## src/rtl/ofl_pkg.sv

```systemverilog
// Shared types and sizing helpers for the open free-list packet reader.
package ofl_pkg;

    function automatic int clog2(input int v);
        int r;
        int x;
        r = 0;
        x = v - 1;
        while (x > 0) begin
            r = r + 1;
            x = x >> 1;
        end
        return r;
    endfunction

    // Default geometry: 128-bit lines, 64 KB buffer, 128 B chunks
    localparam int OFL_RAM_W = 128;
    localparam int OFL_RAM_S = 64;
    localparam int OFL_CNK_S = 128;
    localparam int OFL_BPL   = OFL_RAM_W / 8;
    localparam int OFL_CN_W  = clog2(OFL_RAM_S * 1024 / OFL_CNK_S);
    localparam int OFL_MOD_W = clog2(OFL_BPL);

    typedef enum logic [1:0] {
        IDLE,
        LOAD,
        STREAM,
        REL
    } rd_state_t;

    // ceil(len / 2**lbpl) with a guard bit so len + BPL - 1 cannot wrap
    function automatic logic [31:0] pkt_lines(
        input logic [31:0] len,
        input int          lbpl
    );
        logic [32:0] s;
        s = {1'b0, len} + (33'd1 << lbpl) - 33'd1;
        s = s >> lbpl;
        return s[31:0];
    endfunction

    function automatic logic [31:0] pkt_mod(
        input logic [31:0] len,
        input int          lbpl
    );
        return len & ((32'd1 << lbpl) - 32'd1);
    endfunction

endpackage

```

## src/rtl/ofl_desc_slice.sv

```systemverilog
// One-entry descriptor register: head chunk, last-line byte count and
// the remaining-line counter for the packet in flight.
module ofl_desc_slice
    import ofl_pkg::*;
#(
    parameter int CN_W  = 9,
    parameter int LEN_W = 16,
    parameter int MOD_W = 4
) (
    input  logic             clk,
    input  logic             reset,
    input  logic             take,
    input  logic             pop,
    input  logic [CN_W-1:0]  desc_chunk,
    input  logic [LEN_W-1:0] desc_len,
    output logic [CN_W-1:0]  chunk,
    output logic [MOD_W-1:0] mod,
    output logic             last
);

    localparam int LW = LEN_W + 1;

    logic [LW-1:0]    remaining;
    logic [LW-1:0]    lines;
    logic [MOD_W-1:0] mod_d;
    logic [31:0]      lines_w;
    logic [31:0]      mod_w;

    assign lines_w = pkt_lines(32'(desc_len), MOD_W);
    assign mod_w   = pkt_mod(32'(desc_len), MOD_W);
    assign lines   = lines_w[LW-1:0];
    assign mod_d   = mod_w[MOD_W-1:0];

    always_ff @(posedge clk or posedge reset) begin
        if (reset) begin
            chunk     <= '0;
            mod       <= '0;
            remaining <= '0;
        end else if (take) begin
            chunk     <= desc_chunk;
            mod       <= mod_d;
            remaining <= lines;
        end else if (pop && (remaining != '0)) begin
            remaining <= remaining - LW'(1);
        end
    end

    assign last = (remaining == LW'(1));

endmodule

```

## src/rtl/ofl_pkt_reader.sv

```systemverilog
// Read-side initiator for the open free-list packet buffer.
// Define OFL_RD_DROP_EN to let desc_drop release a chain without reading it.
module ofl_pkt_reader
    import ofl_pkg::*;
#(
    parameter int RAM_W = 128,
    parameter int RAM_E = 0,
    parameter int RAM_S = 64,
    parameter int CNK_S = 128,
    parameter int LEN_W = 16,
    localparam int CN_W  = clog2(RAM_S * 1024 / CNK_S),
    localparam int MOD_W = clog2(RAM_W / 8),
    localparam int DW    = RAM_W + RAM_E
) (
    input  logic             clk,
    input  logic             reset,
    input  logic             desc_valid,
    output logic             desc_ready,
    input  logic [CN_W-1:0]  desc_chunk,
    input  logic [LEN_W-1:0] desc_len,
    input  logic             desc_drop,
    output logic [CN_W-1:0]  chunk_num,
    output logic             load_req,
    output logic             rel_req,
    input  logic             load_rel_ack,
    output logic             rden,
    input  logic [DW-1:0]    dout,
    output logic             out_valid,
    input  logic             out_ready,
    output logic [DW-1:0]    out_data,
    output logic             out_last,
    output logic [MOD_W-1:0] out_mod
);

    rd_state_t state;
    rd_state_t next;
    logic      accept;
    logic      skip;
    logic      last;

    assign desc_ready = (state == IDLE) && !reset;
    assign accept     = desc_valid && desc_ready;

`ifdef OFL_RD_DROP_EN
    assign skip = (desc_len == '0) || desc_drop;
`else
    logic unused_drop;
    assign unused_drop = desc_drop;
    assign skip        = (desc_len == '0);
`endif

    assign out_valid = (state == STREAM);
    assign rden      = out_valid && out_ready;
    assign out_last  = out_valid && last;
    assign out_data  = dout;

    ofl_desc_slice #(
        .CN_W  (CN_W),
        .LEN_W (LEN_W),
        .MOD_W (MOD_W)
    ) u_slice (
        .clk        (clk),
        .reset      (reset),
        .take       (accept),
        .pop        (rden),
        .desc_chunk (desc_chunk),
        .desc_len   (desc_len),
        .chunk      (chunk_num),
        .mod        (out_mod),
        .last       (last)
    );

    always_comb begin
        next = state;
        unique case (state)
            IDLE: begin
                if (accept) begin
                    next = skip ? REL : LOAD;
                end
            end
            LOAD: begin
                if (load_rel_ack) begin
                    next = STREAM;
                end
            end
            STREAM: begin
                if (rden && last) begin
                    next = REL;
                end
            end
            REL: begin
                if (load_rel_ack) begin
                    next = IDLE;
                end
            end
            default: next = IDLE;
        endcase
    end

    // Requests are flops so the buffer sees clean edges it can detect
    always_ff @(posedge clk or posedge reset) begin
        if (reset) begin
            state    <= IDLE;
            load_req <= 1'b0;
            rel_req  <= 1'b0;
        end else begin
            state    <= next;
            load_req <= (next == LOAD);
            rel_req  <= (next == REL);
        end
    end

endmodule

```

## config.mk

```make
export PLATFORM = asap7
export DESIGN_NAME = ofl_pkt_reader
export DESIGN_NICKNAME = d
export VERILOG_FILES = /design/src/rtl/ofl_pkg.sv /design/src/rtl/ofl_desc_slice.sv /design/src/rtl/ofl_pkt_reader.sv
export SDC_FILE = /design/constraint.sdc
export NUM_CORES = 1
export LEC_CHECK = 0
export BUFFER_PORTS_ARGS = -buffer_cell BUFx2_ASAP7_75t_R
export CAP_MARGIN = 10
export CORE_MARGIN = 1
export CORE_UTILIZATION = 40
export CORNER = WC
export CTS_BUF_LIST = BUFx16f_ASAP7_75t_R
export DETAILED_ROUTE_END_ITERATION = 8
export PLACE_DENSITY = 0.83
export SYNTH_ARGS = -nofsm -noshare
export SYNTH_HDL_FRONTEND = slang
export SYNTH_HIERARCHICAL = 1
export SYNTH_MINIMUM_KEEP_SIZE = 0
export SYNTH_SLANG_ARGS = --single-unit
export TNS_END_PERCENT = 50
```

## constraint.sdc

```tcl
# times in ps, capacitances in fF
create_clock -name clk -period 593 [get_ports clk]
set_input_delay 59.3 -clock clk [delete_from_list [all_inputs] [get_ports clk]]
set_output_delay 59.3 -clock clk [all_outputs]
set_load 10 [all_outputs]
```

==> qor.csv, run 1 <==
metric;value;unit
synth_area_leader_cell;DFFASRHQNx1;
cp_slowest_stage_delay;116;ps
fmax;2.04;GHz
drt-initial-drc-count;50;
rsz0062_at_grt;no;
h-tree-depth;2;
fill_cells;508;
min_path_type;input port to async pin;
cp.arrival;508;ps
drc;0;
power_density;8390;mW/mm2
hold_viol_final;0;
p_total;0.000342;W
crit_path_cell_trace;AND4x1 -> AND4x1 -> OR3x1 -> XNOR2x2 -> OAI21x1;
cp_max_fo;9;
dr_total_vias;2536;
synth_top_area_frac;0.305;
synth_seq_cells;34;
final_area;40.7;um2
setup_viol;0;
finalNetCount;470;
outcome;completed;
rows;37;
diodes;0;
dieWidth;12.3;um
critPathKind;register to register;
finalCritPeriodShare;0.825;
cp_common_cell;AND4x1;
cts-root-buf;BUFx16f;
cts_setup_buffers;0;
cts_buffer_depth;2;
slew_headroom;0.231;
cts_resized;0;
syn_area;42.2;um2
fin_crit;489;ps
ir_drop;0.00241;V
dp_cells;378;
ys_seq_area_frac;0.305;
groute.usage.overall;0.0587;
viasPerCell;6.60;
grt.overflow.total;0;
initial_utilization;0.414;
wl_per_cell;1.89;um
cts_tree;done;
final.setup.tns;0;ps
cts_buffers;5;
dp_hpwl;570;um
worst_path_max_delay_cell;DFFASRHQNx1;
drt-pass1-iter-count;4;
synthTopCellsByArea;DFFASRHQNx1 (31%), BUFx2 (23%), AND3x1 (4.1%);
core_area;102;um2
postSynthCellCount;360;
grt_max_degree;39;
critPathLaunchType;register;
syn_to_final_growth;-3.55;%
placed_area;39.1;um2
synthDistinctLibCells;36;
clk_pin_slew;13;ps
clkSinkCount;34;
yosys_warnings;33;
syn_area_per_cell;0.117;um2
clkLatencyLatePin;55;ps
routed_wl;726;um
place_congestion;0.533;
worst_pin_slew;246;ps
drv_slew;0;
drive_gt1_frac;0.387;
grt_pass1_wl;1140;um
finalClockSkew;3.06;ps
port_buffers;48;
grt_pass1_vias;2361;
final_antenna_net_count;0;
p_leak;410;nW
max_cap_viol_count;0;
worstPathRequired;612;ps
end_kind;register;
dieArea;151;um2
die_h;12.3;um
final-instance-count-excl-fill;384;
io_pins;306;
hold_buffers;0;
[layout make-up]
type                            instances  area (um2)  area share
Clock inverter                          1      0.0583     0.00143
Tie cell                               34        1.49      0.0365
Inverter                               29        1.33      0.0326
Clock buffer                            5        1.60      0.0394
Timing Repair Buffer                   51        3.72      0.0913
Tap cell                               74        2.16      0.0530
Multi-Input combinational cell        156        17.5       0.429
Sequential cell                        34        12.9       0.316
[placed cells by master (no fill, tap or decap), types with 4 or more instances in the layout]
master and count:
AND4x1 9, DFFASRHQNx1 34, AND3x1 20, XOR2x2 10, BUFx2 51, OR4x1 5, OA21x2 15, AND2x2 10
TIEHIx1 34, XNOR2x1 4, NAND2x1 19, OR3x1 8, BUFx16f 5, AOI21x1 5, XNOR2x2 7, INVx1 26
AND5x1 4, AND4x2 4, OAI21x1 4, AO21x1 8
[final timing paths]
| kind | end | from | slack [ps] | cells past startpoint |
|---|---|---|---|---|
| max | u_slice/remaining[3] | u_slice/remaining[0] | 104 | 5 |
| min | rel_req | reset | 17 | 2 |
| max reg2reg | u_slice/remaining[3] | u_slice/remaining[0] | 104 | 5 |
| min reg2reg | u_slice/remaining[16] | u_slice/remaining[16] | 86 | 1 |
| max in group asynchronous | u_slice/chunk[2] | reset | 483 | 2 |
| min in group clk | u_slice/chunk[8] | desc_chunk[8] | 41 | 2 |
[worst max-delay path, delay by kind of cell (launching register included)]
kind	cells	cell delay (ps)
and+or+nand+nor	3	263
xor gates and xnor gates	1	55
AOI/OAI and AO/OA	1	17
DFF	1	116
[kinds of logic after synthesis]
logic type                synth area share
buffers and inverters                0.279
and+or+nand+nor                      0.228
AOI/OAI and AO/OA                    0.105
DFF                                  0.305
xor gates and xnor gates            0.0811
other                              0.00207
[registers in the layout (all words and copies together) (netlist names)]
name	count
u_slice/remaining	17
u_slice/chunk	9
u_slice/mod	4
state	2
load_req	1
rel_req	1
[power breakdown]
part            total, W  switching, W  internal, W  leakage [nW]
Combinational   0.000168     0.0000999    0.0000683           293
Sequential      0.000107     0.0000227    0.0000839          80.8
Clock          0.0000668     0.0000212    0.0000456          36.1
Total           0.000342      0.000144     0.000198           410
[through the flow]
stage,hold slack (ps),util,setup slack [ps]
finish,17.4,0.400,104
detailed placement,75.1,0.383,108
floorplan,39.3,-,77.2
global placement,74.8,0.383,113
global route,15.7,0.400,89.1
CTS,15.6,0.400,106
[Yosys cell counts (all sizes together)]
library cell / count
AND2: 13
AND3: 22
AND4: 13
AND5: 5
AO21: 11
AO221: 2
AOI21: 5
AOI211: 1
BUF: 139
DFFASRHQN: 34
INV: 29
NAND2: 19
NAND3: 1
NOR2: 4
NOR3: 2
OA21: 15
OA211: 2
OAI21: 4
OAI22: 1
OR2: 2
OR3: 8
OR4: 5
TIEHI: 2
XNOR2: 11
XOR2: 10
[routing by layer]
metal  vias to the layer above  GRT usage  routed length, um
M1                         903          -                  -
M2                        1209      0.107                210
M3                         166      0.108                315
M4                         210     0.0266                 97
M5                          48     0.0440                 89
M6                           0     0.0117                 12
M7                           -          0                  0
(Power assumes the default switching activity.)
==> run 2, diff against run 1 <==
--- a/config.mk
+++ b/config.mk
@@ -8,11 +8,11 @@
 export BUFFER_PORTS_ARGS = -buffer_cell BUFx2_ASAP7_75t_R
 export CAP_MARGIN = 10
 export CORE_MARGIN = 1
-export CORE_UTILIZATION = 40
+export CORE_UTILIZATION = 36
 export CORNER = WC
 export CTS_BUF_LIST = BUFx16f_ASAP7_75t_R
 export DETAILED_ROUTE_END_ITERATION = 8
-export PLACE_DENSITY = 0.83
+export PLACE_DENSITY = 0.79
 export SYNTH_ARGS = -nofsm -noshare
 export SYNTH_HDL_FRONTEND = slang
 export SYNTH_HIERARCHICAL = 1
==> constraint.sdc (replaced) <==
# times in ps, capacitances in fF
create_clock -name clk -period 408 [get_ports clk]
set_input_delay 40.8 -clock clk [delete_from_list [all_inputs] [get_ports clk]]
set_output_delay 40.8 -clock clk [all_outputs]
set_load 10 [all_outputs]
==> qor.csv, run 2 (synthesis gave the netlist of run 1 again) <==
metric;value;unit;change
largest_register_ffs;17;;unchanged
grt_pass1_vias;2605;;+10%
h-tree-depth;2;;unchanged
grt_pass1_wl;1180;um;+3.8%
diodes;0;;unchanged
dieWidth;12.8;um;+4.5%
regMostFlops;u_slice/remaining;;
core_area;114;um2;+12%
clkSinkCount;34;;unchanged
final_area;43.4;um2;+6.4%
cts_buffers;5;;unchanged
min_path_type;input port to register;;
critPathLaunchType;register;;
drt-pass1-iter-count;3;;-1
cp_slowest_stage_delay;92;ps;-24 ps
fin_crit;412;ps;
dieArea;165;um2;+9.3%
worst_path_max_delay_cell;DFFASRHQNx1;;
cts_tree;done;;
drt-initial-drc-count;69;;+38%
groute.usage.overall;0.0545;;-0.00420
layout_common_cells;BUFx2 (71), DFFASRHQNx1 (34), TIEHIx1 (34);;
power_density;12100;mW/mm2;+44%
r2r_start;u_slice/remaining[0];;
p_total;0.000524;W;+53%
dp_hpwl;565;um;-0.86%
grt_max_degree;31;;-21%
fin_ws;-4.48;ps;-108 ps
clkLatencyLatePin;55;ps;about the same
crit_end;out_last;;
end_kind;primary output;;
largest_registers;u_slice/remaining (17), u_slice/chunk (9), u_slice/mod (4);;
worst_pin_slew;205;ps;-41.2 ps
holdWs;22.1;ps;+4.60 ps
place_congestion;0.536;;+0.39%
slew_headroom;0.360;;+0.129
initial_utilization;0.371;;-0.0429
critPathKind;register to primary output;;
cts_buffer_depth;2;;unchanged
drive_gt1_frac;0.448;;+0.0613
routed_wl;718;um;-1.1%
grt.overflow.total;0;;unchanged
violations;setup timing;;
finalCritPeriodShare;1.01;;
max_cap_viol_count;0;;unchanged
hold_depth;2;;
p_leak;460;nW;+12%
fmax;2.42;GHz;
rows;39;;+5.4%
viasPerCell;6.39;;-3.2%
wl_per_cell;1.72;um;-8.9%
io_pins;306;;unchanged
dp_cells;407;;+7.7%
placed_area;41.3;um2;+5.8%
cp_max_fo;2;;-7
worstPathRequired;367;ps;-245 ps
final_antenna_net_count;0;;unchanged
rrSetupSlack;0.6;ps;-103 ps
setup_viol;1;;+1
syn_to_final_growth;2.66;%;
r2r_end;u_slice/remaining[9];;
cp.arrival;372;ps;-137 ps
finalNetCount;497;;+5.7%
clk_pin_slew;15;ps;+2 ps
final-instance-count-excl-fill;417;;+8.6%
startpoint;u_slice/remaining[0];;
drc;0;;unchanged
die_h;12.8;um;+4.5%
rsz0062_at_grt;yes;;
outcome;complete, but fails checks;;
hold_viol_final;0;;unchanged
dr_total_vias;2666;;+5.1%
port_buffers;48;;unchanged
drv_slew;0;;unchanged
finalClockSkew;3.73;ps;+0.672 ps
layout_commonest_cell;BUFx2;;
cp_common_cell;AND4x1;;
ir_drop;0.00383;V;+59%
crit_path_cell_trace;BUFx3 -> INVx2 -> AND4x1 -> AND4x1 -> AND3x1 -> BUFx6f;;
reg2regPathDepth;6;;+1
cts-root-buf;BUFx16f;;
[run 2: changes by cell type in the layout (fill, tap and decap cells not counted), sizes merged]
cell / before / now
BUF: 56 / 83
INV: 30 / 32
[run 2: routing by layer]
layer | up-vias | wire [um] | GRT usage
M4 | 216 | 71 | 0.0153
M6 | 0 | 13 | 0.0138
M2 | 1293 | 239 | 0.109
M1 | 959 | - | -
M7 | - | 0 | 0
M5 | 56 | 68 | 0.0319
M3 | 142 | 324 | 0.104
[run 2: layout make-up]
type,count,area [um2]
fill,544,70.4
timing repair buffer,78,5.96
clock inverter,3,0.160
sequential,34,12.9
tap,78,2.27
clock buffer,5,1.60
tie,34,1.49
inverter,29,1.36
multi-input combinational,156,17.6
[run 2: worst max-delay path: cells and delay by family, from the launching register on]
family        cells  cell delay, ps
buf+inv           3              86
simple gates      3             137
flops             1              92
[run 2: power by group]
part	internal (W)	total, W	leakage [nW]	switching, W
Clock	0.0000672	0.0000995	37.1	0.0000323
Sequential	0.000122	0.000141	80.8	0.0000196
Combinational	0.000117	0.000283	343	0.000165
Total	0.000306	0.000524	460	0.000217
[run 2: stage by stage]
stage               TNS, ps  utilization  setup slack, ps
finish                -4.48        0.381            -4.48
global route          -39.0        0.381            -17.9
CTS                   -4.05        0.381            -4.05
detailed placement        0        0.363          0.00547
global placement          0        0.363             3.78
floorplan             -12.8            -            -4.85
[run 2: repair_timing]
| item | 4_1_cts | 5_1_grt |
|---|---|---|
| pin swaps | 0 | 0 |
| setup buffers | 1 | 0 |
| hold endpoints to repair | 4 | 0 |
| endpoints found under the setup margin | 3 | 6 |
| hold buffers | 1 | 0 |
| gates cloned | 0 | 0 |
| gates resized for setup | 6 | 0 |
[run 2: worst min path at each step]
| stage | start | to | slack [ps] |
|---|---|---|---|
| 6_report | desc_chunk[7] | u_slice/chunk[7] | 22 |
| 5_1_grt | desc_chunk[6] | u_slice/chunk[6] | 21 |
| 4_1_cts | desc_chunk[8] | u_slice/chunk[8] | 21 |
| 3_5_place_dp | reset | rel_req | 56 |
| 3_3_place_gp | reset | rel_req | 56 |
| 2_1_floorplan | reset | load_req | 21 |
==> run 3, diff against run 2 <==
==> constraint.sdc (replaced) <==
# times in ps, capacitances in fF
create_clock -name clk -period 408 [get_ports clk]
set_input_delay 20.4 -clock clk [delete_from_list [all_inputs] [get_ports clk]]
set_output_delay 20.4 -clock clk [all_outputs]
set_load 1 [all_outputs]
==> qor.csv, run 3 (synthesis gave the netlist of run 1 again) <==
metric;value;unit;change
cp.arrival;427;ps;+55 ps
placed_area;41.1;um2;-0.46%
slew_headroom;0.373;;+0.0136
cp_max_fo;5;;+3
fin_ws;7.11;ps;+11.6 ps
clock_power_share;0.224;;+0.034
groute.usage.overall;0.0547;;+0.000187
cts_tree;done;;
wl_m2;238;um;-0.42%
clkLatencyLatePin;56;ps;about the same
p_total;0.000454;W;-13%
fmax;2.49;GHz;+2.9%
grt_max_degree;31;;unchanged
p_seq_frac;0.312;;+0.042
hold_viol_final;0;;unchanged
netSwitchingFraction;0.328;;-0.0865
wl_per_cell;1.74;um;+0.95%
clkSinkCount;34;;unchanged
grt_pass1_vias;2500;;-4.0%
port_buffers;48;;unchanged
drive_gt1_frac;0.450;;+0.00191
outcome;completed;;
cts_buffer_depth;2;;unchanged
regMostFlops;u_slice/remaining;;
layout_commonest_cell;BUFx2;;
largest_register_ffs;17;;unchanged
dr_wl_m3;334;um;+3.1%
finalNetCount;500;;+0.60%
dp_slack;6.24;ps;+6.24 ps
largest_registers;u_slice/remaining (17), u_slice/chunk (9), u_slice/mod (4);;
final_area;43.3;um2;about the same
clk_pin_slew;15;ps;about the same
place_congestion;0.538;;+0.39%
die_h;12.8;um;unchanged
dr_total_vias;2653;;-0.49%
io_pins;306;;unchanged
rsz0062_at_grt;no;;
power_density;10500;mW/mm2;-13%
finalClockSkew;3.32;ps;-0.408 ps
viasPerCell;6.32;;-1.2%
routed_wl;730;um;+1.7%
finalCritPeriodShare;0.983;;-0.0284
drt-pass1-iter-count;2;;-1
initial_utilization;0.371;;unchanged
p_sw;0.000149;W;-31%
dieArea;165;um2;unchanged
p_leak;455;nW;-1.1%
drv_slew;0;;unchanged
power.internal;0.000305;W;-0.54%
worst_pin_slew;201;ps;-4.34 ps
max_cap_viol_count;0;;unchanged
syn_to_final_growth;2.62;%;about the same
critPathKind;register to register;;
drt-initial-drc-count;23;;-67%
cts-root-buf;BUFx16f;;
grt_pass1_wl;1160;um;-1.5%
drc;0;;unchanged
cts_buffers;5;;unchanged
rows;39;;unchanged
final_antenna_net_count;0;;unchanged
min_path_type;input port to register;;
dieWidth;12.8;um;unchanged
core_area;114;um2;unchanged
diodes;0;;unchanged
end_kind;register;;
grt.overflow.total;0;;unchanged
dp_hpwl;573;um;+1.3%
layout_common_cells;BUFx2 (76), DFFASRHQNx1 (34), TIEHIx1 (34);;
holdWs;1.36;ps;-20.7 ps
ir_drop;0.00340;V;-11%
worstPathRequired;434;ps;+66 ps
fin_crit;401;ps;-11.6 ps
m4WireLength;78;um;+9.9%
setup_viol;0;;-1
power_frac_comb;0.465;;-0.075
critPathLaunchType;register;;
h-tree-depth;2;;unchanged
==> run 3: stage by stage <==
step / setup TNS, ps / utilization / instances
after floorplan: -12.8 / - / 392
after global placement: 0 / 0.362 / 407
after detailed placement: 0 / 0.362 / 407
after CTS: 0 / 0.380 / 418
after global routing: 0 / 0.381 / 420
final: 0 / 0.381 / 420
==> run 3: power by group through the flow <==
stage	clock network [W]	registers [W]	logic (W)
finish	0.000102	0.000142	0.000211
global route	0.000106	0.000144	0.000223
CTS	0.000103	0.000142	0.000211
detailed placement	0	0.000143	0.000210
global placement	0	0.000142	0.000207
floorplan	0	0.000150	0.000163
==> run 3: worst paths after layout <==
kind	cells after the start	slack, ps	endpoint	from
hold reg to reg	1	87	u_slice/remaining[16]	u_slice/remaining[16]
max in group asynchronous	3	311	u_slice/chunk[6]	reset
hold / removal	2	1	u_slice/chunk[0]	desc_chunk[0]
setup reg to reg	7	7	rel_req	u_slice/remaining[0]
min in group asynchronous	3	4	state[1]	reset
setup / recovery	7	7	rel_req	u_slice/remaining[0]
==> run 3: cell type report <==
type                       count  area, um2
fill                         541       70.4
multi-input combinational    156       17.5
sequential                    34       12.9
timing repair buffer          81       6.04
tap                           78       2.27
clock buffer                   5       1.60
tie                           34       1.49
inverter                      29       1.33
clock inverter                 3      0.204
==> run 3: worst max-delay path: stages, from the launching register on <==
cell and delay [ps]:
DFFASRHQNx1 91, BUFx3 44, INVx1 16, AND4x1 42
AND4x1 56, AND4x2 61, OR2x2 32, AO21x2 28
==> run 3: routing by layer <==
metal | part of all wire | vias to the layer above | track usage
M7 | 0 | - | 0
M4 | 0.11 | 222 | 0.0223
M6 | 0.012 | 0 | 0.00959
M1 | - | 964 | -
M5 | 0.096 | 48 | 0.0319
M2 | 0.33 | 1271 | 0.104
M3 | 0.46 | 148 | 0.106
==> run 3: what timing repair did <==
action | in CTS | in global routing
setup endpoints to repair | 0 | 5
hold endpoints to repair | 6 | 2
resized for setup | 0 | 2
hold buffers | 3 | 2
setup buffers | 0 | 0
